This run uses the ASAP7 PDK with modified .lib files. The gates' delay, capacitance and power values were changed, so the results differ from those of the original ASAP7. The other PDK files (.lef, .gds, wire RC) are unchanged.

**src/rtl/reorder_buffer_if.sv**
```systemverilog
// rtl/reorder_buffer_if.sv - issue/CDB/commit bundle between the core and the reorder buffer
interface reorder_buffer_if #(
  parameter int ROB_WIDTH_BIT = 4
);
  logic                     alloc_valid;
  logic [4:0]               alloc_rd;
  logic                     alloc_ready;
  logic [ROB_WIDTH_BIT-1:0] alloc_rob_id;
  logic [4:0]               set_dep_reg_id;
  logic [ROB_WIDTH_BIT-1:0] set_dep_rob_id;
  logic                     wb_valid;
  logic [ROB_WIDTH_BIT-1:0] wb_rob_id;
  logic [31:0]              wb_val;
  logic [ROB_WIDTH_BIT-1:0] query_id1;
  logic [ROB_WIDTH_BIT-1:0] query_id2;
  logic                     query_ready1;
  logic                     query_ready2;
  logic [31:0]              query_val1;
  logic [31:0]              query_val2;
  logic [4:0]               set_reg_id;
  logic [31:0]              set_val;
  logic [ROB_WIDTH_BIT-1:0] set_reg_on_rob_id;

  // Issue/CDB/register-file side
  modport master (
    output alloc_valid, alloc_rd, wb_valid, wb_rob_id, wb_val, query_id1, query_id2,
    input  alloc_ready, alloc_rob_id, set_dep_reg_id, set_dep_rob_id,
           query_ready1, query_ready2, query_val1, query_val2,
           set_reg_id, set_val, set_reg_on_rob_id
  );

  // Reorder buffer side
  modport slave (
    input  alloc_valid, alloc_rd, wb_valid, wb_rob_id, wb_val, query_id1, query_id2,
    output alloc_ready, alloc_rob_id, set_dep_reg_id, set_dep_rob_id,
           query_ready1, query_ready2, query_val1, query_val2,
           set_reg_id, set_val, set_reg_on_rob_id
  );
endinterface

```
**src/rtl/reorder_buffer.sv**
```systemverilog
// rtl/reorder_buffer.sv - circular in-order reorder buffer; optional ROB_COMMIT_BYPASS_EN
module reorder_buffer #(
  parameter int ROB_WIDTH_BIT = 4
) (
  input  logic            clk_in,
  input  logic            rst_n_in,
  input  logic            rdy_in,
  input  logic            flush_in,
  reorder_buffer_if.slave bus
);
  localparam int DEPTH = 1 << ROB_WIDTH_BIT;

  typedef logic [ROB_WIDTH_BIT-1:0] idx_t;
  typedef logic [ROB_WIDTH_BIT:0]   cnt_t;

  localparam cnt_t FULL = cnt_t'(DEPTH);

  logic [DEPTH-1:0] busy;
  logic [DEPTH-1:0] ready;
  logic [4:0]       rd  [DEPTH];
  logic [31:0]      val [DEPTH];
  idx_t             head;
  idx_t             tail;
  cnt_t             count;

  logic             accept;
  logic             commit;
  logic             wb_hit;
  logic [31:0]      commit_val;
  logic             q1_hit;
  logic             q2_hit;

  // A CDB result only lands on an entry that is still in flight
  assign wb_hit = bus.wb_valid && busy[bus.wb_rob_id];

`ifdef ROB_COMMIT_BYPASS_EN
  logic head_wb_hit;
  assign head_wb_hit = wb_hit && (bus.wb_rob_id == head);
  // Head may retire on the very cycle its result shows up on the CDB
  assign commit     = rdy_in && !flush_in && busy[head] && (ready[head] || head_wb_hit);
  assign commit_val = ready[head] ? val[head] : bus.wb_val;
`else
  assign commit     = rdy_in && !flush_in && busy[head] && ready[head];
  assign commit_val = val[head];
`endif

  // Allocation handshake and rename port; full blocks even when a commit frees a slot
  always_comb begin
    bus.alloc_ready    = rdy_in && !flush_in && (count != FULL);
    accept             = bus.alloc_valid && bus.alloc_ready;
    bus.alloc_rob_id   = tail;
    bus.set_dep_rob_id = tail;
    bus.set_dep_reg_id = accept ? bus.alloc_rd : 5'd0;
  end

  // Commit port, zeroed whenever the head does not retire this cycle
  always_comb begin
    bus.set_reg_id        = 5'd0;
    bus.set_val           = 32'd0;
    bus.set_reg_on_rob_id = '0;
    if (commit) begin
      bus.set_reg_id        = rd[head];
      bus.set_val           = commit_val;
      bus.set_reg_on_rob_id = head;
    end
  end

  // Operand queries, with a same-cycle bypass from the CDB
  always_comb begin
    q1_hit           = bus.wb_valid && (bus.wb_rob_id == bus.query_id1) && busy[bus.query_id1];
    q2_hit           = bus.wb_valid && (bus.wb_rob_id == bus.query_id2) && busy[bus.query_id2];
    bus.query_ready1 = (busy[bus.query_id1] && ready[bus.query_id1]) || q1_hit;
    bus.query_ready2 = (busy[bus.query_id2] && ready[bus.query_id2]) || q2_hit;
    bus.query_val1   = q1_hit ? bus.wb_val : val[bus.query_id1];
    bus.query_val2   = q2_hit ? bus.wb_val : val[bus.query_id2];
  end

  // Entry state and pointers: writeback, then retire (also drops ready so a freed
  // entry never looks complete), then allocate; paused cycles change nothing
  always_ff @(posedge clk_in or negedge rst_n_in) begin
    if (!rst_n_in) begin
      busy  <= '0;
      ready <= '0;
      head  <= '0;
      tail  <= '0;
      count <= '0;
      for (int i = 0; i < DEPTH; i++) begin
        rd[i]  <= '0;
        val[i] <= '0;
      end
    end else if (rdy_in) begin
      if (flush_in) begin
        busy  <= '0;
        ready <= '0;
        head  <= '0;
        tail  <= '0;
        count <= '0;
      end else begin
        if (wb_hit) begin
          ready[bus.wb_rob_id] <= 1'b1;
          val[bus.wb_rob_id]   <= bus.wb_val;
        end
        if (commit) begin
          busy[head]  <= 1'b0;
          ready[head] <= 1'b0;
          head        <= head + idx_t'(1);
        end
        if (accept) begin
          busy[tail]  <= 1'b1;
          ready[tail] <= 1'b0;
          rd[tail]    <= bus.alloc_rd;
          tail        <= tail + idx_t'(1);
        end
        count <= count + cnt_t'(accept) - cnt_t'(commit);
      end
    end
  end
endmodule

```
**src/flat_wrapper.sv**
```systemverilog
// flat-port wrapper written by rule: the top's interface ports become plain ports
module reorder_buffer_flat 
#(
  parameter int ROB_WIDTH_BIT = 4
)
  (clk_in, rst_n_in, rdy_in, flush_in, bus_alloc_valid, bus_alloc_rd, bus_wb_valid, bus_wb_rob_id, bus_wb_val, bus_query_id1, bus_query_id2, bus_alloc_ready, bus_alloc_rob_id, bus_set_dep_reg_id, bus_set_dep_rob_id, bus_query_ready1, bus_query_ready2, bus_query_val1, bus_query_val2, bus_set_reg_id, bus_set_val, bus_set_reg_on_rob_id);
  reorder_buffer_if #(.ROB_WIDTH_BIT(ROB_WIDTH_BIT)) bus_i ();
  input  logic clk_in;
  input  logic rst_n_in;
  input  logic rdy_in;
  input  logic flush_in;
  input wire logic [$bits(bus_i.alloc_valid)-1:0] bus_alloc_valid;
  input wire logic [$bits(bus_i.alloc_rd)-1:0] bus_alloc_rd;
  input wire logic [$bits(bus_i.wb_valid)-1:0] bus_wb_valid;
  input wire logic [$bits(bus_i.wb_rob_id)-1:0] bus_wb_rob_id;
  input wire logic [$bits(bus_i.wb_val)-1:0] bus_wb_val;
  input wire logic [$bits(bus_i.query_id1)-1:0] bus_query_id1;
  input wire logic [$bits(bus_i.query_id2)-1:0] bus_query_id2;
  output wire logic [$bits(bus_i.alloc_ready)-1:0] bus_alloc_ready;
  output wire logic [$bits(bus_i.alloc_rob_id)-1:0] bus_alloc_rob_id;
  output wire logic [$bits(bus_i.set_dep_reg_id)-1:0] bus_set_dep_reg_id;
  output wire logic [$bits(bus_i.set_dep_rob_id)-1:0] bus_set_dep_rob_id;
  output wire logic [$bits(bus_i.query_ready1)-1:0] bus_query_ready1;
  output wire logic [$bits(bus_i.query_ready2)-1:0] bus_query_ready2;
  output wire logic [$bits(bus_i.query_val1)-1:0] bus_query_val1;
  output wire logic [$bits(bus_i.query_val2)-1:0] bus_query_val2;
  output wire logic [$bits(bus_i.set_reg_id)-1:0] bus_set_reg_id;
  output wire logic [$bits(bus_i.set_val)-1:0] bus_set_val;
  output wire logic [$bits(bus_i.set_reg_on_rob_id)-1:0] bus_set_reg_on_rob_id;
  assign bus_i.alloc_valid = bus_alloc_valid;
  assign bus_i.alloc_rd = bus_alloc_rd;
  assign bus_i.wb_valid = bus_wb_valid;
  assign bus_i.wb_rob_id = bus_wb_rob_id;
  assign bus_i.wb_val = bus_wb_val;
  assign bus_i.query_id1 = bus_query_id1;
  assign bus_i.query_id2 = bus_query_id2;
  assign bus_alloc_ready = bus_i.alloc_ready;
  assign bus_alloc_rob_id = bus_i.alloc_rob_id;
  assign bus_set_dep_reg_id = bus_i.set_dep_reg_id;
  assign bus_set_dep_rob_id = bus_i.set_dep_rob_id;
  assign bus_query_ready1 = bus_i.query_ready1;
  assign bus_query_ready2 = bus_i.query_ready2;
  assign bus_query_val1 = bus_i.query_val1;
  assign bus_query_val2 = bus_i.query_val2;
  assign bus_set_reg_id = bus_i.set_reg_id;
  assign bus_set_val = bus_i.set_val;
  assign bus_set_reg_on_rob_id = bus_i.set_reg_on_rob_id;
  reorder_buffer #(.ROB_WIDTH_BIT(ROB_WIDTH_BIT)) u_core (.clk_in(clk_in), .rst_n_in(rst_n_in), .rdy_in(rdy_in), .flush_in(flush_in), .bus(bus_i));
endmodule
```
**config.mk**
```make
export PLATFORM = asap7
export DESIGN_NAME = reorder_buffer_flat
export DESIGN_NICKNAME = d
export VERILOG_FILES = /design/src/rtl/reorder_buffer_if.sv /design/src/rtl/reorder_buffer.sv /design/src/flat_wrapper.sv
export SDC_FILE = /design/constraint.sdc
export NUM_CORES = 1
export LEC_CHECK = 0
export BUFFER_PORTS_ARGS = -buffer_cell BUFx2_ASAP7_75t_R
export CAP_MARGIN = 25
export CORE_AREA = 1 1 38.5 38.7
export CORNER = TC
export CTS_CLUSTER_DIAMETER = 8
export CTS_CLUSTER_SIZE = 16
export DETAILED_ROUTE_END_ITERATION = 12
export DIE_AREA = 0 0 39.5 39.7
export GPL_TIMING_DRIVEN = 0
export PLACE_DENSITY = 0.74
export SLEW_MARGIN = 20
export SYNTH_ARGS = -nofsm -noshare
export SYNTH_HDL_FRONTEND = slang
export SYNTH_SLANG_ARGS = --single-unit
export TC_NLDM_LIB_FILES = /design/modified/asap7sc7p5t_AO_RVT_TT_nldm_211120.lib /design/modified/asap7sc7p5t_INVBUF_RVT_TT_nldm_220122.lib /design/modified/asap7sc7p5t_OA_RVT_TT_nldm_211120.lib /design/modified/asap7sc7p5t_SIMPLE_RVT_TT_nldm_211120.lib /design/modified/asap7sc7p5t_SEQ_RVT_TT_nldm_220123.lib
```
**constraint.sdc**
```tcl
# times in ps, capacitances in fF
create_clock -name clk_in -period 1250 [get_ports clk_in]
set_input_delay 125 -clock clk_in [delete_from_list [all_inputs] [get_ports clk_in]]
set_output_delay 125 -clock clk_in [all_outputs]
set_load 2 [all_outputs]
```
**asap7_excerpts/config.mk**
```make
# Excerpt of asap7/config.mk
# The design's config.mk overrides what is set with ?=.
export DONT_USE_CELLS          = *x1p*_ASAP7* *xp*_ASAP7*
export DONT_USE_CELLS          += SDF* ICG*
export MIN_ROUTING_LAYER       ?= M2
export MIN_CLK_ROUTING_LAYER   ?= M4
export MAX_ROUTING_LAYER       ?= M7
```
**asap7_excerpts/tech.lef**
```lef
# Excerpt of asap7/lef/asap7_tech_1x_201209.lef
LAYER M1
  TYPE ROUTING ;
  DIRECTION VERTICAL ;
  PITCH 0.036 ;
  WIDTH 0.018 ;
END M1
LAYER M2
  TYPE ROUTING ;
  DIRECTION HORIZONTAL ;
  WIDTH 0.018 ;
  PITCH 0.045 0.036 ;
END M2
LAYER M3
  TYPE ROUTING ;
  DIRECTION VERTICAL ;
  PITCH 0.036 ;
  WIDTH 0.018 ;
END M3
LAYER M4
  TYPE ROUTING ;
  DIRECTION HORIZONTAL ;
  PITCH 0.048 ;
  WIDTH 0.024 ;
END M4
LAYER M5
  TYPE ROUTING ;
  DIRECTION VERTICAL ;
  PITCH 0.048 ;
  WIDTH 0.024 ;
END M5
LAYER M6
  TYPE ROUTING ;
  DIRECTION HORIZONTAL ;
  PITCH 0.064 ;
  WIDTH 0.032 ;
END M6
LAYER M7
  TYPE ROUTING ;
  DIRECTION VERTICAL ;
  PITCH 0.064 ;
  WIDTH 0.032 ;
  TYPE ROUTING ;
  DIRECTION VERTICAL ;
END M7
# Excerpt of asap7/lef/asap7sc7p5t_28_R_1x_220121a.lef
SITE asap7sc7p5t
  CLASS CORE ;
  SIZE 0.054 BY 0.270 ;
END asap7sc7p5t
```
**asap7_excerpts/setRC.tcl**
```tcl
# Excerpt of asap7/setRC.tcl
# kohm/um and fF/um, for estimates until the routed wires are extracted.
set_layer_rc -layer M2 -resistance 4.62311E-02 -capacitance 1.84542E-01
set_layer_rc -layer M3 -resistance 3.63251E-02 -capacitance 1.53955E-01
set_layer_rc -layer M4 -resistance 2.03083E-02 -capacitance 1.89434E-01
set_layer_rc -layer M5 -resistance 1.93005E-02 -capacitance 1.71593E-01
set_layer_rc -layer M6 -resistance 1.18619E-02 -capacitance 1.76146E-01
set_layer_rc -layer M7 -resistance 1.25311E-02 -capacitance 1.47030E-01
set_wire_rc -signal -resistance 3.23151E-02 -capacitance 1.73323E-01
set_wire_rc -clock -resistance 5.13971E-02 -capacitance 1.44549E-01
```
**asap7_excerpts/modified/cells.lib**
```liberty
/* modified .lib: these are not the original PDK's values */
/* An excerpt, not the whole library; the values are the modified ones that the flow read. It holds,
   for a selection of cell families, the type with the most instances after synthesis of the first
   run. It also covers part of the worst setup path after synthesis of the first run. Some of that
   path's arcs have their delay table, with only the index points near the path's slews and loads.
   Of an arc's conditions, only those that set its delay on the path are kept. The other tables are
   samples, cut to their first index points. Units and nominal conditions, the same in each file,
   are given once. Other cells, attributes and tables are omitted. */
/* /design/modified/asap7sc7p5t_AO_RVT_TT_nldm_211120.lib (modified) */
library (asap7sc7p5t_AO_RVT_TT_nldm_211120) {
  delay_model : table_lookup;
  capacitive_load_unit (1,ff);
  leakage_power_unit : "1pW";
  time_unit : "1ps";
  voltage_unit : "1V";
  nom_voltage : 0.7;
  lu_table_template (delay_template_7x7_x1) {
    variable_1 : input_net_transition;
    variable_2 : total_output_net_capacitance;
  }
  cell (AO21x1_ASAP7_75t_R) {
    area : 0.08748;
    leakage_power () {
      value : 236.599;
    }
    pin (Y) {
      direction : output;
      function : "(A1 * A2) + (B)";
      max_capacitance : 46.08;
      timing () {
        related_pin : "A1";
        timing_sense : positive_unate;
        timing_type : combinational;
        cell_rise (delay_template_7x7_x1) {
          index_1 ("5, 10, 20");
          index_2 ("0.72, 1.44, 2.88");
          values ( \
            "15.3139, 18.3197, 23.7814", \
            "16.3315, 19.3358, 24.7925", \
            "18.2006, 21.2081, 26.6759" \
          );
        }
      }
    }
    pin (A1) {
      direction : input;
      capacitance : 0.489302;
    }
    pin (A2) {
      direction : input;
      capacitance : 0.501618;
    }
    pin (B) {
      direction : input;
      capacitance : 0.502249;
    }
  }
}
/* /design/modified/asap7sc7p5t_INVBUF_RVT_TT_nldm_220122.lib (modified) */
library (asap7sc7p5t_INVBUF_RVT_TT_nldm_211120) {
  lu_table_template (delay_template_7x7_x1) {
    variable_1 : input_net_transition;
    variable_2 : total_output_net_capacitance;
  }
  cell (BUFx2_ASAP7_75t_R) {
    area : 0.0729;
    leakage_power () {
      value : 143.247;
    }
    pin (Y) {
      direction : output;
      function : "A";
      max_capacitance : 92.16;
      timing () {
        related_pin : "A";
        timing_sense : positive_unate;
        timing_type : combinational;
        cell_fall (delay_template_7x7_x1) {
          index_1 ("5, 10, 20, 40, 80, 160");
          index_2 ("2.88, 5.76, 11.52");
          values ( \
            "27.5427, 34.279, 46.6671", \
            "29.7276, 36.4648, 48.8535", \
            "34.3284, 40.9798, 53.4991", \
            "42.7796, 49.5433, 61.982", \
            "54.4572, 61.569, 74.142", \
            "70.6621, 78.2892, 91.1798" \
          );
        }
      }
    }
    pin (A) {
      direction : input;
      capacitance : 0.45948;
    }
  }
  cell (INVx1_ASAP7_75t_R) {
    area : 0.04374;
    leakage_power () {
      value : 50.1356;
    }
    pin (Y) {
      direction : output;
      function : "!A";
      max_capacitance : 46.08;
      timing () {
        related_pin : "A";
        timing_sense : negative_unate;
        timing_type : combinational;
        cell_rise (delay_template_7x7_x1) {
          index_1 ("5, 10");
          index_2 ("0.72, 1.44, 2.88");
          values ( \
            "6.49272, 9.25077, 14.641", \
            "8.1774, 10.9189, 16.2741" \
          );
        }
      }
    }
    pin (A) {
      direction : input;
      capacitance : 0.725316;
    }
  }
}
/* /design/modified/asap7sc7p5t_OA_RVT_TT_nldm_211120.lib (modified) */
library (asap7sc7p5t_OA_RVT_TT_nldm_211120) {
  lu_table_template (delay_template_7x7_x1) {
    variable_1 : input_net_transition;
    variable_2 : total_output_net_capacitance;
  }
  power_lut_template (power_template_7x7_x1) {
    variable_1 : input_transition_time;
    variable_2 : total_output_net_capacitance;
  }
  cell (OA211x2_ASAP7_75t_R) {
    area : 0.11664;
    leakage_power () {
      value : 205.98;
    }
    pin (Y) {
      direction : output;
      function : "(A1 * B * C) + (A2 * B * C)";
      max_capacitance : 92.16;
      timing () {
        related_pin : "A2";
        timing_sense : positive_unate;
        timing_type : combinational;
        cell_fall (delay_template_7x7_x1) {
          index_1 ("20, 40");
          index_2 ("1.44, 2.88");
          values ( \
            "32.5721, 36.1704", \
            "38.6331, 42.1869" \
          );
        }
      }
      internal_power () {
        related_pin : "C";
        when : "(!A1 * A2 * B)";
        rise_power (power_template_7x7_x1) {
          index_1 ("5, 10");
          index_2 ("1.44, 2.88, 5.76");
          values ( \
            "0.187925, 0.194097, 0.201984", \
            "0.185956, 0.192268, 0.200697" \
          );
        }
      }
    }
    pin (A1) {
      direction : input;
      capacitance : 0.512497;
    }
    pin (A2) {
      direction : input;
      capacitance : 0.542753;
    }
    pin (B) {
      direction : input;
      capacitance : 0.413503;
    }
    pin (C) {
      direction : input;
      capacitance : 0.424677;
    }
  }
  cell (OA21x2_ASAP7_75t_R) {
    area : 0.10206;
    pin (Y) {
      direction : output;
      function : "(A1 * B) + (A2 * B)";
      max_capacitance : 92.16;
      timing () {
        related_pin : "B";
        timing_sense : positive_unate;
        timing_type : combinational;
        when : "(A1 * !A2)";
        cell_fall (delay_template_7x7_x1) {
          index_1 ("10, 20");
          index_2 ("1.44, 2.88, 5.76");
          values ( \
            "17.0262, 19.7425, 24.4314", \
            "20.2998, 23.0161, 27.7233" \
          );
        }
      }
    }
    pin (A1) {
      direction : input;
      capacitance : 0.582418;
    }
    pin (A2) {
      direction : input;
      capacitance : 0.614136;
    }
    pin (B) {
      direction : input;
      capacitance : 0.601287;
    }
  }
}
/* /design/modified/asap7sc7p5t_SIMPLE_RVT_TT_nldm_211120.lib (modified) */
library (asap7sc7p5t_SIMPLE_RVT_TT_nldm_211120) {
  lu_table_template (delay_template_7x7_x1) {
    variable_1 : input_net_transition;
    variable_2 : total_output_net_capacitance;
  }
  power_lut_template (power_template_7x7_x1) {
    variable_1 : input_transition_time;
    variable_2 : total_output_net_capacitance;
  }
  cell (AND3x1_ASAP7_75t_R) {
    area : 0.08748;
    leakage_power () {
      value : 164.239;
    }
    pin (Y) {
      direction : output;
      function : "(A * B * C)";
      max_capacitance : 46.08;
      timing () {
        related_pin : "A";
        timing_sense : positive_unate;
        timing_type : combinational;
        cell_rise (delay_template_7x7_x1) {
          index_1 ("5, 10");
          index_2 ("0.72, 1.44");
          values ( \
            "27.379, 32.107", \
            "28.9988, 33.7859" \
          );
        }
      }
    }
    pin (A) {
      direction : input;
      capacitance : 0.660526;
    }
    pin (B) {
      direction : input;
      capacitance : 0.619377;
    }
    pin (C) {
      direction : input;
      capacitance : 0.618565;
    }
  }
  cell (FAx1_ASAP7_75t_R) {
    area : 0.20412;
    leakage_power () {
      value : 205.823;
    }
    pin (CON) {
      direction : output;
      function : "(!A * !B) + (!A * !CI) + (!B * !CI)";
      max_capacitance : 46.08;
      timing () {
        related_pin : "A";
        timing_sense : negative_unate;
        timing_type : combinational;
        cell_rise (delay_template_7x7_x1) {
          index_1 ("5, 10, 20");
          index_2 ("0.72, 1.44, 2.88");
          values ( \
            "18.8464, 24.3749, 35.3715", \
            "20.4163, 25.9976, 36.9807", \
            "23.2253, 28.7996, 39.8265" \
          );
        }
      }
    }
    pin (SN) {
      direction : output;
      function : "(A * B * !CI) + (A * !B * CI) + (!A * B * CI) + (!A * !B * !CI)";
      max_capacitance : 46.08;
    }
    pin (A) {
      direction : input;
      capacitance : 1.75388;
    }
    pin (B) {
      direction : input;
      capacitance : 1.91684;
    }
    pin (CI) {
      direction : input;
      capacitance : 1.43468;
    }
  }
  cell (NAND2x1_ASAP7_75t_R) {
    area : 0.08748;
    leakage_power () {
      value : 186.12;
    }
    pin (Y) {
      direction : output;
      function : "(!A) + (!B)";
      max_capacitance : 46.08;
      timing () {
        related_pin : "A";
        timing_sense : negative_unate;
        timing_type : combinational;
        cell_rise (delay_template_7x7_x1) {
          index_1 ("5, 10");
          index_2 ("0.72, 1.44, 2.88");
          values ( \
            "12.245, 15.7427, 22.5649", \
            "14.2691, 17.8817, 24.6811" \
          );
        }
      }
      internal_power () {
        related_pin : "B";
        rise_power (power_template_7x7_x1) {
          index_1 ("5, 10, 20");
          index_2 ("0.72, 1.44, 2.88");
          values ( \
            "0.195834, 0.203624, 0.209934", \
            "0.18813, 0.194233, 0.201293", \
            "0.180508, 0.185152, 0.192187" \
          );
        }
      }
    }
    pin (A) {
      direction : input;
      capacitance : 0.940674;
    }
    pin (B) {
      direction : input;
      capacitance : 0.940814;
    }
  }
  cell (NOR2x1_ASAP7_75t_R) {
    area : 0.08748;
    leakage_power () {
      value : 96.0135;
    }
    pin (Y) {
      direction : output;
      function : "(!A * !B)";
      max_capacitance : 46.08;
      timing () {
        related_pin : "A";
        timing_sense : negative_unate;
        timing_type : combinational;
        cell_rise (delay_template_7x7_x1) {
          index_1 ("5, 10");
          index_2 ("0.72, 1.44, 2.88");
          values ( \
            "13.3894, 17.437, 25.4109", \
            "15.5586, 19.6382, 27.6535" \
          );
        }
      }
    }
    pin (A) {
      direction : input;
      capacitance : 0.821115;
    }
    pin (B) {
      direction : input;
      capacitance : 0.834088;
    }
  }
  cell (OR3x1_ASAP7_75t_R) {
    area : 0.08748;
    leakage_power () {
      value : 106.689;
    }
    pin (Y) {
      direction : output;
      function : "(A) + (B) + (C)";
      max_capacitance : 46.08;
      timing () {
        related_pin : "B";
        timing_sense : positive_unate;
        timing_type : combinational;
        cell_fall (delay_template_7x7_x1) {
          index_1 ("10, 20");
          index_2 ("0.72, 1.44, 2.88");
          values ( \
            "30.8562, 34.7287, 41.1415", \
            "33.4434, 37.3175, 43.7266" \
          );
        }
      }
    }
    pin (A) {
      direction : input;
      capacitance : 0.479122;
    }
    pin (B) {
      direction : input;
      capacitance : 0.44798;
    }
    pin (C) {
      direction : input;
      capacitance : 0.448212;
    }
  }
  cell (TIEHIx1_ASAP7_75t_R) {
    area : 0.04374;
    leakage_power () {
      value : 1.0785;
    }
    pin (H) {
      direction : output;
      function : "1";
    }
  }
  cell (XNOR2x2_ASAP7_75t_R) {
    area : 0.16038;
    leakage_power () {
      value : 402.113;
    }
    pin (Y) {
      direction : output;
      function : "(A * B) + (!A * !B)";
      max_capacitance : 92.16;
      timing () {
        related_pin : "A";
        timing_sense : positive_unate;
        timing_type : combinational;
        when : "B";
        cell_rise (delay_template_7x7_x1) {
          index_1 ("5, 10");
          index_2 ("1.44, 2.88");
          values ( \
            "23.4613, 27.4207", \
            "24.6983, 28.6572" \
          );
        }
      }
    }
    pin (A) {
      direction : input;
      capacitance : 1.0991;
    }
    pin (B) {
      direction : input;
      capacitance : 1.06259;
    }
  }
}
/* /design/modified/asap7sc7p5t_SEQ_RVT_TT_nldm_220123.lib (modified) */
library (asap7sc7p5t_SEQ_RVT_TT_nldm_220123) {
  lu_table_template (delay_template_7x7) {
    variable_1 : input_net_transition;
    variable_2 : total_output_net_capacitance;
  }
  power_lut_template (passive_power_template_7x1) {
    variable_1 : input_transition_time;
  }
  cell (DFFASRHQNx1_ASAP7_75t_R) {
    area : 0.37908;
    leakage_power () {
      value : 340.495;
    }
    pin (QN) {
      direction : output;
      function : "IQN";
      max_capacitance : 46.08;
      timing () {
        related_pin : "CLK";
        timing_sense : non_unate;
        timing_type : rising_edge;
        cell_rise (delay_template_7x7) {
          index_1 ("5, 10, 20");
          index_2 ("0.72, 1.44");
          values ( \
            "48.7217, 53.649", \
            "50.3602, 55.2858", \
            "53.5478, 58.4899" \
          );
        }
      }
    }
    pin (CLK) {
      direction : input;
      capacitance : 0.495302;
      internal_power () {
        when : "(!D * !RESETN * !SETN * !QN)";
        rise_power (passive_power_template_7x1) {
          index_1 ("5, 10");
          values ( \
            "0.363139, 0.359187" \
          );
        }
      }
    }
    pin (D) {
      direction : input;
      capacitance : 0.600997;
    }
    pin (RESETN) {
      direction : input;
      capacitance : 0.791575;
    }
    pin (SETN) {
      direction : input;
      capacitance : 1.15501;
    }
    ff (IQN,IQNN) {
      clear : "!SETN";
      clocked_on : "CLK";
      next_state : "!D";
      preset : "!RESETN";
    }
  }
}
```
# results with the modified .lib
# --- Word-level counts from Yosys, hierarchy flattened ---
# Index checks and enable logic that the tools add are counted.
# Widths: inputs -> output; s select.
word_totals:
  reg_bits: 637
  out_inout_bits: 121
classes:
  add_sub_neg: 4
  n_lt_le_gt_ge: 15
  eq_ne: 3
  n_mux: 62
  bitwise_logic: 13
  n_reduce_logical: 26
ops:
  columns: ["op", "count"]
  rows:
  - ["$bwmux 512", 1]
  - ["$bmux 32 s4", 3]
  - ["$mux 32", 10]
  - ["$mux 16", 13]
  - ["$demux 32 s4", 1]
  - ["$bwmux 80", 1]
  - ["$and 16x16->16", 3]
  - ["$not 16->16", 2]
  - ["$or 16x16->16", 2]
  - ["$mux 5", 6]
  - ["$bmux 1 s4", 7]
  - ["$ge 5x5->1 const B", 5]
  - ["$lt 4x5->1 const B", 5]
  - ["$not 4->5", 5]
  - ["$bmux 5 s4", 1]
  - ["$demux 5 s4", 1]
  - ["$mux 4", 5]
  - ["$logic_and 1x1->1", 17]
  - ["$demux 1 s4", 3]
  - ["$ge 4x1->1 const B", 3]
  - ["$lt 5x1->1 const B", 2]
  - ["$mux 1", 10]
  - ["$add 4x1->4 const B", 2]
  - ["$eq 4x4->1", 2]
  - ["9 further kinds", 13]

# --- Logic depth before layout (Yosys ltp) ---
# Gate-level depths: netlist of the first run.
logic_depth:
  word_depth: 15
  mapped_depth: 15
  depth_no_buf: 13

# --- Least setup slack after synthesis of the first run ---
# No wires, ideal clock.
synth_timing:
  kind: "input-to-output"
  start: "input bus_query_id2[0]"
  end: "output bus_query_val2[25]"
  arrival_ps: 454.4
  path_slack_ps: 670.6
  path_stages: 9
  path_buffers: 5
  path_cell_list: "BUFx2 BUFx2 BUFx2 BUFx2 BUFx2 OA211x2 OA211x2 OR3x1 OA21x2"
synth_between:
  elab_chain_len: 5
synth_rtl:
  columns: ["item", "line_no", "rtl"]
  rows:
  - ["from (decl)", "flat_wrapper.sv:18", "input wire logic [$bits(bus_i.query_id2)-1:0] bus_query_id2;"]
  - ["$not 4->5 (implied by the code)", "reorder_buffer.sv:75", "bus.query_val2 = q2_hit ? bus.wb_val : val[bus.query_id2];"]
  - ["$bmux 32 s4", "reorder_buffer.sv:75", null]
  - ["$mux 32 (implied by the code) (2 in series)", "reorder_buffer.sv:75", null]
  - ["$mux 32 (*)", "reorder_buffer.sv:75", null]
  - ["to (decl)", "flat_wrapper.sv:26", "output wire logic [$bits(bus_i.query_val2)-1:0] bus_query_val2;"]
# Mark *: on every way between the ends. The rest lies on a longest branch, timed or not. The select of a mux whose other input is x is not followed.

# --- Final worst setup path of the first run ---
layout_timing:
  start: "register u_core.head[2]"
  end: "output bus_set_val[2]"
layout_between:
  elab_chain_len: 5
layout_rtl:
  columns: ["item", "line_no", "rtl"]
  rows:
  - ["from (decl)", "reorder_buffer.sv:22", "idx_t head;"]
  - ["from (signal assigned)", "reorder_buffer.sv:106", "head <= head + idx_t'(1);"]
  - ["$not 4->5 (implied by the code) or $bmux 1 s4 (tied branches)", "reorder_buffer.sv:44, reorder_buffer.sv:43", null]
  - ["$bmux 32 s4 or $mux 1 (tied branches)", "reorder_buffer.sv:44, reorder_buffer.sv:43", null]
  - ["$mux 32 (implied by the code) or $logic_and 1x1->1 (tied branches) (2 in series)", "reorder_buffer.sv:44, reorder_buffer.sv:43", null]
  - ["$mux 32 (*)", "reorder_buffer.sv:61", "if (commit) begin"]
  - ["to (decl)", "flat_wrapper.sv:28", "output wire logic [$bits(bus_i.set_val)-1:0] bus_set_val;"]
# Marked as above.

# --- The excerpt's cells in the synthesized netlist of the first run ---
synth_cells_by_type:
  columns: ["cell", "count", "area_um2"]
  rows:
  - ["NAND2x1", 1270, 111.100]
  - ["OA211x2", 863, 100.660]
  - ["DFFASRHQNx1", 637, 241.474]
  - ["OA21x2", 540, 55.112]
  - ["BUFx2", 520, 37.908]
  - ["INVx1", 464, 20.295]
  - ["OR3x1", 457, 39.978]
  - ["AO21x1", 188, 16.446]
  - ["AND3x1", 181, 15.834]
  - ["NOR2x1", 170, 14.872]
  - ["XNOR2x2", 12, 1.925]
  - ["FAx1", 1, 0.204]
  - ["TIEHIx1", 1, 0.044]
  - ["other types (19)", 378, 39.847]
  - ["all cells", 5682, 695.699]

# --- Slew, load and delay along the worst setup path after synthesis of the first run ---
# No wires, ideal clock.
synth_path_start:
  kind: "input-to-output"
  port_arrival_ps: 125.0
synth_arcs:
  columns: ["cell", "arc", "edges", "input_transition_ps", "fanout", "output_load_fF", "arc_delay_ps"]
  rows:
  - ["BUFx2", "A->Y", "fall->fall", 0.0, 6, 4.68, 29.6]
  - ["BUFx2", "A->Y", "fall->fall", 25.8, 10, 6.83, 45.8]
  - ["BUFx2", "A->Y", "fall->fall", 35.0, 10, 4.59, 44.7]
  - ["BUFx2", "A->Y", "fall->fall", 26.1, 10, 8.58, 49.7]
  - ["BUFx2", "A->Y", "fall->fall", 42.3, 10, 5.43, 49.4]
  - ["OA211x2", "A2->Y", "fall->fall", 29.8, 1, 0.51, 33.2]
  - ["OA211x2", "A1->Y", "fall->fall", 11.3, 1, 0.45, 27.8]
  - ["OR3x1", "B->Y", "fall->fall", 11.1, 1, 0.59, 30.5]
  - ["OA21x2", "B->Y", "fall->fall", 12.3, 1, 2.00, 18.8]
synth_path_end:
  arrival_ps: 454.4
  required_time_ps: 1125.0
  path_slack_ps: 670.6

# results with the modified .lib
==> results.toml, run 1 <==
[route]
wl_m3_mm = 12.6
wl_m4_mm = 6.81
viasPerCell = 9.64
vias = 66400
route.detailed.drc = 0
ant_nets = 0
wl_m2_mm = 7.42
post_drt_wl_per_cell_um = 4.29
drt_iter0_drc = 2597
wl_mm = 29.6
drt-pass1-iter-count = 6

[clock_tree]
cts_sinks = 637
htree_num_levels = 2
numCtsBuffers = 56
path_clk_slew_ps = 19
cts_tree = "done"
cts_buffer_depth = 3
root_buffer = "BUFx8"
clk_latency_ps = 147

[global_route]
grt_max_degree = 65
first_global_vias = 54300
grt_first_pass_wirelength_mm = 38.9
track_usage_pct = 21.5
overflow = 0

[timing]
min_period_ps = 806
setup_violations = 0
rsz0062_at_grt = "false"
period_share_pct = 64.5
fmax_ghz = 1.24
slew_viol_final = 0
slew_headroom_pct = 53.5
holdWs_ps = 6.84
worstMarginPinSlew_ps = 149
hold_viol_final = 0
finClkSkew_ps = 14.4

[synthesis]
yosysSeqAreaShare_pct = 34.7
ys_top_cells_by_area = "DFFASRHQNx1, NAND2x1, OA211x2"
synthMostInstantiatedCell = "NAND2x1"
synth_commonest_cells = "NAND2x1, OA211x2, DFFASRHQNx1, OA21x2, BUFx2"
ys_types = 32
synthFlopType = "DFFASRHQNx1"
yosysTopAreaCellShare_pct = 34.7
yosysWarningCount = 1
synth.avg_cell_area_um2 = 0.122
synthArstFlopShare_pct = 100
syn_inst = 5682
ys_seq_elements = 637
synth_area_leader_cell = "DFFASRHQNx1"
netlist_area_um2 = 696

[critical_path]
cp_data_required_time_ps = 1125
worstSetupEndpointType = "output port"
path_class = "flop to output port"
start_kind = "flop"
crit_arrival_ps = 681
crit_fanout = 10

[power_and_ir_drop]
p_total_w = 0.00190
max-vdd-ir-drop_mv = 1.60
leakage_nw = 908
p_per_area_nw_per_um2 = 2470

[place]
numPortBuffers = 126
dp.final_hpwl_mm = 21.7
gp_congestion = 0.736

[floorplan]
die_w_um = 39.5
core_um2 = 1400
die_h_um = 39.7
die_area_um2 = 1570
start_util_pct = 49.5
io_pins = 176
row_count = 139

[status]
status = "completed"

[flow_run]
maxCapViolations = 0

[finish]
drive_gt1_share_pct = 36.8
nNetsFinal = 6571
n_antenna_cell = 0
syn2layout_area_growth_pct = 10.7
num-fill-cells = 7671

[min_path]
hold_class = "input port to async pin"
==> layout by cell type, fill, tap and decap left out, types with 5 or more instances in the layout <==
master,count
NOR2x1,170
OR5x1,7
AO21x1,188
AO21x2,79
OR3x1,457
OR2x2,9
TIEHIx1,637
XNOR2x2,12
OA21x2,540
INVx1,464
BUFx8,6
OR4x1,17
NAND2x1,1270
BUFx6f,26
AND3x1,181
BUFx2,646
AND4x1,16
BUFx3,58
OAI21x1,67
DFFASRHQNx1,637
NOR2x2,5
OA211x2,863
INVx4,6
AND2x2,70
BUFx16f,67
OAI22x1,5
AND5x1,9
==> critical path: stages (launching register included) <==
cell	delay (ps)
DFFASRHQNx1	80
INVx1	34
BUFx2	56
OA211x2	31
OR3x1	23
AND5x1	67
OA21x2	40
BUFx3	54
BUFx2	72
OA21x2	37
BUFx2	31
==> through the flow <==
step / setup TNS (ps) / instances / utilization (%) / cell area [um2] / setup WS (ps)
floorplan: 0 / 6318 / - / 724 / 671
global placement: -302898 / 6792 / 52.9 / 743 / -582
detailed placement: 0 / 6804 / 53.2 / 747 / 557
CTS: 0 / 6894 / 54.8 / 770 / 447
global route: 0 / 6894 / 54.8 / 770 / 434
finish: 0 / 6894 / 54.8 / 770 / 444
==> final cells by class <==
class / count / area [um2] / area share (%)
Buffer: 605 / 47.1 / 6.11
Clock buffer: 66 / 19.3 / 2.50
Clock inverter: 23 / 4.11 / 0.534
Inverter: 464 / 20.3 / 2.63
Multi-Input combinational cell: 3975 / 387 / 50.2
Sequential cell: 637 / 241 / 31.4
Tap cell: 348 / 10.1 / 1.32
Tie cell: 637 / 27.9 / 3.62
Timing Repair Buffer: 139 / 13.2 / 1.71
==> power by group <==
part | internal (W) | switching [W] | leakage (nW) | total, W
clock | 0.000259 | 0.000276 | 35.0 | 0.000535
combinational | 0.000231 | 0.000234 | 723 | 0.000465
sequential | 0.000827 | 0.0000753 | 150 | 0.000903
==> timing repair <==
| item | CTS | global route |
|---|---|---|
| hold buffers | 1 | 0 |
| gates resized for setup | 0 | 0 |
| endpoints found under the hold margin | 20 | 0 |
| setup buffers | 0 | 0 |
==> final timing paths <==
kind,start,to,slack [ps],depth (start not counted)
min in group clk_in,bus_wb_val[2],u_core.val[162]$_DFFE_PN0P_,16,2
max in group asynchronous,rst_n_in,u_core.val[490]$_DFFE_PN0P_,819,7
worst max register to register,u_core.head[2]$_DFFE_PN0P_,u_core.count[4]$_DFFE_PN0P_,637,15
worst min-delay path,rst_n_in,u_core.val[316]$_DFFE_PN0P_,7,2
worst min register to register,u_core.ready[10]$_DFFE_PN0P_,u_core.ready[10]$_DFFE_PN0P_,57,1
worst max-delay path,u_core.head[2]$_DFFE_PN0P_,bus_set_val[2],444,10
==> state kept, by name, indices dropped and copies added (netlist names) <==
signal                   count
u_core.count                 5
u_core.head                  4
u_core.val                 512
u_core.busy                 16
u_core.ready                16
u_core.rd                   80
u_core.bus.alloc_rob_id      4
==> kinds of logic (layout without fill, tap and decap cells) <==
family	count (synthesis)	count (layout)	synth area share (%)
other	1	637	0.00629
DFF	637	637	34.7
xor gates and xnor gates	12	12	0.277
buffers and inverters	1069	1297	9.68
and+or+nand+nor	2211	2211	28.0
AOI/OAI and AO/OA	1751	1751	27.3
adders and majority gates	1	1	0.0293
==> routing by layer <==
metal,global-route usage (%),part of all wire [%],up-vias
M7,1.03,0.58,-
M6,0.998,1.2,54
M5,9.52,7.6,316
M4,14.9,23,1946
M3,39.0,42,9301
M2,42.4,25,34400
M1,-,-,20400
(Power assumes the default switching activity.)
==> run 2: changes to the inputs <==
Clock period 1250 ps to 810 ps, I/O delays scaled along.
# results with the modified .lib
==> run 2 against run 1 <==
Net effect:
- clock skew fell by 0.77 ps
- clock-buffer cell count did not move
- largest power group unchanged
- combinational power rose by 55%
- power rose by 55%
- clock power rose by 54%
- design area rose by 0.74%
- flip-flop and latch count did not move
- cell count rose by 1.1%
- utilization rose by 0.40 points
- highest routed layer unchanged
==> results.toml, run 2 (same netlist as run 1, synthesis figures left out) <==
[critical_path]
r2r_setup_slack_ps = 198
crit_slowest_cell = "DFFASRHQNx1"
path_cells = "INVx1, BUFx2, OA211x2, OR3x1, AND5x1, OA21x2, BUFx3, BUFx2, OA21x2, BUFx2"
cp_slowest_stage_delay_ps = 80
path_class = "flop to output port"
rr_startpoint = "u_core.head[2]$_DFFE_PN0P_"
cp_top_family = "buffers and inverters"
cp_data_required_time_ps = 729
worstSetupEndpointType = "output port"
path_buf_inv = 5
reg2reg_to = "u_core.count[4]$_DFFE_PN0P_"
crit_arrival_ps = 680
rr_worst_depth = 15
start_kind = "flop"
crit_fanout = 10
cpMostUsedCell = "BUFx2"

[floorplan]
die_area_um2 = 1570
io_pins = 176
die_w_um = 39.5
die_h_um = 39.7
start_util_pct = 49.5
row_count = 139
core_um2 = 1400

[timing]
slew_viol_final = 0
finClkSkew_ps = 13.6
slew_headroom_pct = 47.7
setup_violations = 0
fmax_ghz = 1.31
setup_tns_ps = 0
hold_viol_final = 0
min_period_ps = 761
worstMarginPinSlew_ps = 167
rsz0062_at_grt = "false"
period_share_pct = 93.9

[place]
gp_congestion = 0.736
dp.final_hpwl_mm = 21.7
numPortBuffers = 126

[route]
route.detailed.drc = 0
drt_iter0_drc = 2523
drt-pass1-iter-count = 5
ant_nets = 0
vias = 67000
wl_mm = 29.8
post_drt_wl_per_cell_um = 4.27
viasPerCell = 9.62

[clock_tree]
cts_sinks = 637
cts_tree = "done"
clk_latency_ps = 147
numCtsBuffers = 56
path_clk_slew_ps = 20
cts_resized = 0
cts_setup_buffers = 0
root_buffer = "BUFx8"
cts_hold_buffers = 79
cts_buffer_depth = 3
htree_num_levels = 2

[finish]
drive_gt1_share_pct = 37.6
num-fill-cells = 7696
final_cell_mix = "NAND2x1, OA211x2, BUFx2"
n_antenna_cell = 0
reg_top3 = "u_core.val (512), u_core.rd (80)"
largest-register = "u_core.val"
final_common_cell = "NAND2x1"
largest_reg_flops = 512
nNetsFinal = 6649
syn2layout_area_growth_pct = 11.5

[min_path]
min_from = "bus_wb_val[18]"
hold_class = "input port to flop"
whs_path_depth = 3
hold_end = "u_core.val[338]$_DFFE_PN0P_"

[power_and_ir_drop]
seqPwrFrac_pct = 47.3
leakage_nw = 913
p_switching_w = 0.000905
intPower_w = 0.00204
p_total_w = 0.00294
switching_share_pct = 30.8
max-vdd-ir-drop_mv = 2.47
clockPowerShare_pct = 28.1
p_per_area_nw_per_um2 = 3790
combPwrFrac_pct = 24.6

[global_route]
first_global_vias = 54700
overflow = 0
track_usage_pct = 21.6
grt_first_pass_wirelength_mm = 39.1
grt_max_degree = 65

[flow_run]
maxCapViolations = 0

[status]
status = "completed"
## run 2: area by class of cell
class	instances	area, um2	share of cell area (%)
clock inverters	23	4.11	0.530
tie cells	637	27.9	3.59
well taps	348	10.1	1.31
inverters	464	20.3	2.62
flip-flops and latches	637	241	31.1
multi-input cells	3975	387	49.9
plain buffers	605	47.1	6.07
repair buffers	217	18.9	2.44
clock buffers	66	19.3	2.48
## run 2: metal layers
metal / routed length, um / track usage, %
M2: 7470 / 42.8
M3: 12700 / 39.4
M4: 6830 / 14.9
M5: 2230 / 9.39
M6: 353 / 0.998
M7: 173 / 1.03
## run 2: tightest hold or removal path, stage by stage
cell and delay [ps]:
BUFx2 19, BUFx2 37, AO21x1 27
## run 2: power by group through the flow
stage               registers [W]  clock network [W]  logic, W
finish                    0.00139           0.000826  0.000723
global route              0.00139           0.000848  0.000735
CTS                       0.00139           0.000815  0.000699
global placement          0.00147                  0  0.000678
floorplan                 0.00140                  0  0.000561
detailed placement        0.00142                  0  0.000691
## run 2: how the worst max path moves through the flow
stage | startpoint | to | slack (ps) | depth (start not counted)
2_1_floorplan | u_core.head[2]$_DFFE_PN0P_ | u_core.count[4]$_DFFE_PN0P_ | 300 | 15
3_3_place_gp | rst_n_in | u_core.val[487]$_DFFE_PN0P_ | -978 | 1
3_5_place_dp | bus_query_id2[1] | bus_query_val2[2] | 205 | 10
4_1_cts | u_core.head[2]$_DFFE_PN0P_ | bus_set_val[2] | 51 | 10
5_1_grt | u_core.head[2]$_DFFE_PN0P_ | bus_set_val[2] | 38 | 10
6_report | u_core.head[2]$_DFFE_PN0P_ | bus_set_val[2] | 49 | 10
## run 2: per-stage QoR
stage	cells	utilization [%]	hold slack, ps	setup WS [ps]	area (um2)
finish	6972	55.2	3.31	49.0	776
global route	6972	55.2	0.0685	37.5	776
floorplan	6318	-	55.5	300	724
CTS	6972	55.2	0.00713	51.4	776
global placement	6792	52.9	57.4	-978	743
detailed placement	6804	53.2	57.4	205	747
==> run 3: changes to the inputs <==
Settings changed: CAP_MARGIN 25 to 20, SETUP_SLACK_MARGIN from default to 50.0.
# results with the modified .lib
==> run 3 against run 2 <==
Net effect:
- setup slack better by 14 ps
- utilization hardly changed
- clock skew is 0.18 ps lower
==> results.toml, run 3 (same netlist as run 1, synthesis figures left out) <==
[timing]
period_share_pct = 92.2
slew_viol_final = 0
slew_headroom_pct = 50.8
hold_viol_final = 0
rsz0062_at_grt = "false"
worstMarginPinSlew_ps = 157
holdWs_ps = 3.92
fmax_ghz = 1.34
finClkSkew_ps = 13.5
finalWorstSetupSlack_ps = 62.8
min_period_ps = 747
setup_violations = 0

[place]
numPortBuffers = 126
dp.final_hpwl_mm = 21.7
place_inst = 6804
dp_slack_ps = 205
dpl_cell_area_um2 = 747
gp_congestion = 0.736

[status]
status = "completed"

[critical_path]
crit_arrival_ps = 666
path_buf_inv = 5
path_cells = "INVx1, BUFx2, OA211x2, OR3x1, AND5x1, OA21x2, BUFx3, BUFx3, OA21x2, BUFx2"
worstSetupEndpointType = "output port"
crit_fanout = 10
cp_slowest_stage_delay_ps = 80
crit_slowest_cell = "DFFASRHQNx1"
start_kind = "flop"
cp_top_family = "buffers and inverters"
path_class = "flop to output port"
cp_data_required_time_ps = 729

[finish]
syn2layout_area_growth_pct = 11.5
n_antenna_cell = 0
final_cell_mix = "NAND2x1, OA211x2, BUFx2"
fin_util_pct = 55.3
nNetsFinal = 6649
largest_reg_flops = 512
fin_cells = 6972
drive_gt1_share_pct = 37.6
num-fill-cells = 7696
largest-register = "u_core.val"
reg_top3 = "u_core.val (512), u_core.rd (80)"
finalInstanceArea_um2 = 776
multi_input_area_um2 = 387
final_common_cell = "NAND2x1"
regArea_um2 = 241

[clock_tree]
root_buffer = "BUFx8"
numCtsBuffers = 56
htree_num_levels = 2
clk_latency_ps = 146
cts_buffer_depth = 3
cts_tree = "done"
cts_sinks = 637
path_clk_slew_ps = 20

[route]
drt-pass1-iter-count = 5
route.detailed.drc = 0
wl_m3_mm = 12.7
viasPerCell = 9.58
ant_nets = 0
wl_mm = 29.8
post_drt_wl_per_cell_um = 4.27
wl_m2_mm = 7.47
vias = 66800
drt_iter0_drc = 2443
wl_m4_mm = 6.86

[global_route]
grt_max_degree = 65
track_usage_pct = 21.6
grt_first_pass_wirelength_mm = 39.1
first_global_vias = 54700
overflow = 0

[floorplan]
core_um2 = 1400
die_h_um = 39.7
start_util_pct = 49.5
row_count = 139
die_w_um = 39.5
io_pins = 176
die_area_um2 = 1570

[power_and_ir_drop]
clockPowerShare_pct = 28.1
max-vdd-ir-drop_mv = 2.48
intPower_w = 0.00204
seqPwrFrac_pct = 47.3
combPwrFrac_pct = 24.6
switching_share_pct = 30.8
leakage_nw = 913
p_per_area_nw_per_um2 = 3790
p_switching_w = 0.000906

[flow_run]
maxCapViolations = 0

[min_path]
hold_class = "input port to flop"
-- run 3: cell types whose count changed in the layout (fill, tap and decap cells not counted) --
cell / before / now
BUFx2: 724 / 722
BUFx3: 58 / 60
-- run 3: per-layer routing --
| metal | vias to the layer above | part of all wire, % | track usage [%] |
|---|---|---|---|
| M1 | 20600 | - | - |
| M2 | 34500 | 25 | 42.8 |
| M3 | 9340 | 43 | 39.4 |
| M4 | 1968 | 23 | 14.9 |
| M5 | 306 | 7.5 | 9.39 |
| M6 | 60 | 1.1 | 0.998 |
| M7 | - | 0.58 | 1.03 |
-- run 3: worst register-to-register path, delay by kind of cell (launching register included) --
kind	cells	stage delay, ps
adders and majority gates	1	32
and+or+nand+nor	5	199
DFF	1	80
buffers and inverters	4	157
AOI/OAI and AO/OA	5	129
-- run 3: power groups by stage --
stage          Sequential [W]  Combinational (W)  Clock, W
4_1_cts               0.00139           0.000699  0.000815
3_3_place_gp          0.00147           0.000678         0
2_1_floorplan         0.00140           0.000561         0
6_report              0.00139           0.000723  0.000827
3_5_place_dp          0.00142           0.000691         0
5_1_grt               0.00139           0.000735  0.000848
-- run 3: final timing paths --
kind | from | endpoint | slack, ps | depth (start not counted)
min in group asynchronous | rst_n_in | u_core.val[313]$_DFFE_PN0P_ | 8 | 4
worst max register to register | u_core.head[2]$_DFFE_PN0P_ | u_core.count[4]$_DFFE_PN0P_ | 198 | 15
worst max-delay path | u_core.head[2]$_DFFE_PN0P_ | bus_set_val[1] | 63 | 10
max in group asynchronous | rst_n_in | u_core.val[490]$_DFFE_PN0P_ | 435 | 8
worst min register to register | u_core.ready[10]$_DFFE_PN0P_ | u_core.ready[10]$_DFFE_PN0P_ | 57 | 1
worst min-delay path | bus_wb_val[18] | u_core.val[338]$_DFFE_PN0P_ | 4 | 3
-- run 3: area by class of cell --
| cell class | count | share of cell area [%] |
|---|---|---|
| buffer | 605 | 6.07 |
| timing repair buffer | 217 | 2.44 |
| clock inverter | 23 | 0.530 |
| sequential | 637 | 31.1 |
| multi-input combinational | 3975 | 49.8 |
| inverter | 464 | 2.62 |
| clock buffer | 66 | 2.48 |
| tap | 348 | 1.31 |
| tie | 637 | 3.59 |
-- run 3: repair_timing --
| item | in CTS | in global routing |
|---|---|---|
| hold endpoints to repair | 404 | 0 |
| hold buffers | 79 | 0 |
| setup buffers | 0 | 0 |
| gates resized for setup | 0 | 2 |
| endpoints found under the setup margin | 0 | 9 |
-- run 3: per-stage QoR --
stage | TNS (ps) | power (W)
finish | 0 | 0.00294
global placement | -555150 | 0.00215
detailed placement | 0 | 0.00211
CTS | 0 | 0.00290
global route | 0 | 0.00298
floorplan | 0 | 0.00196
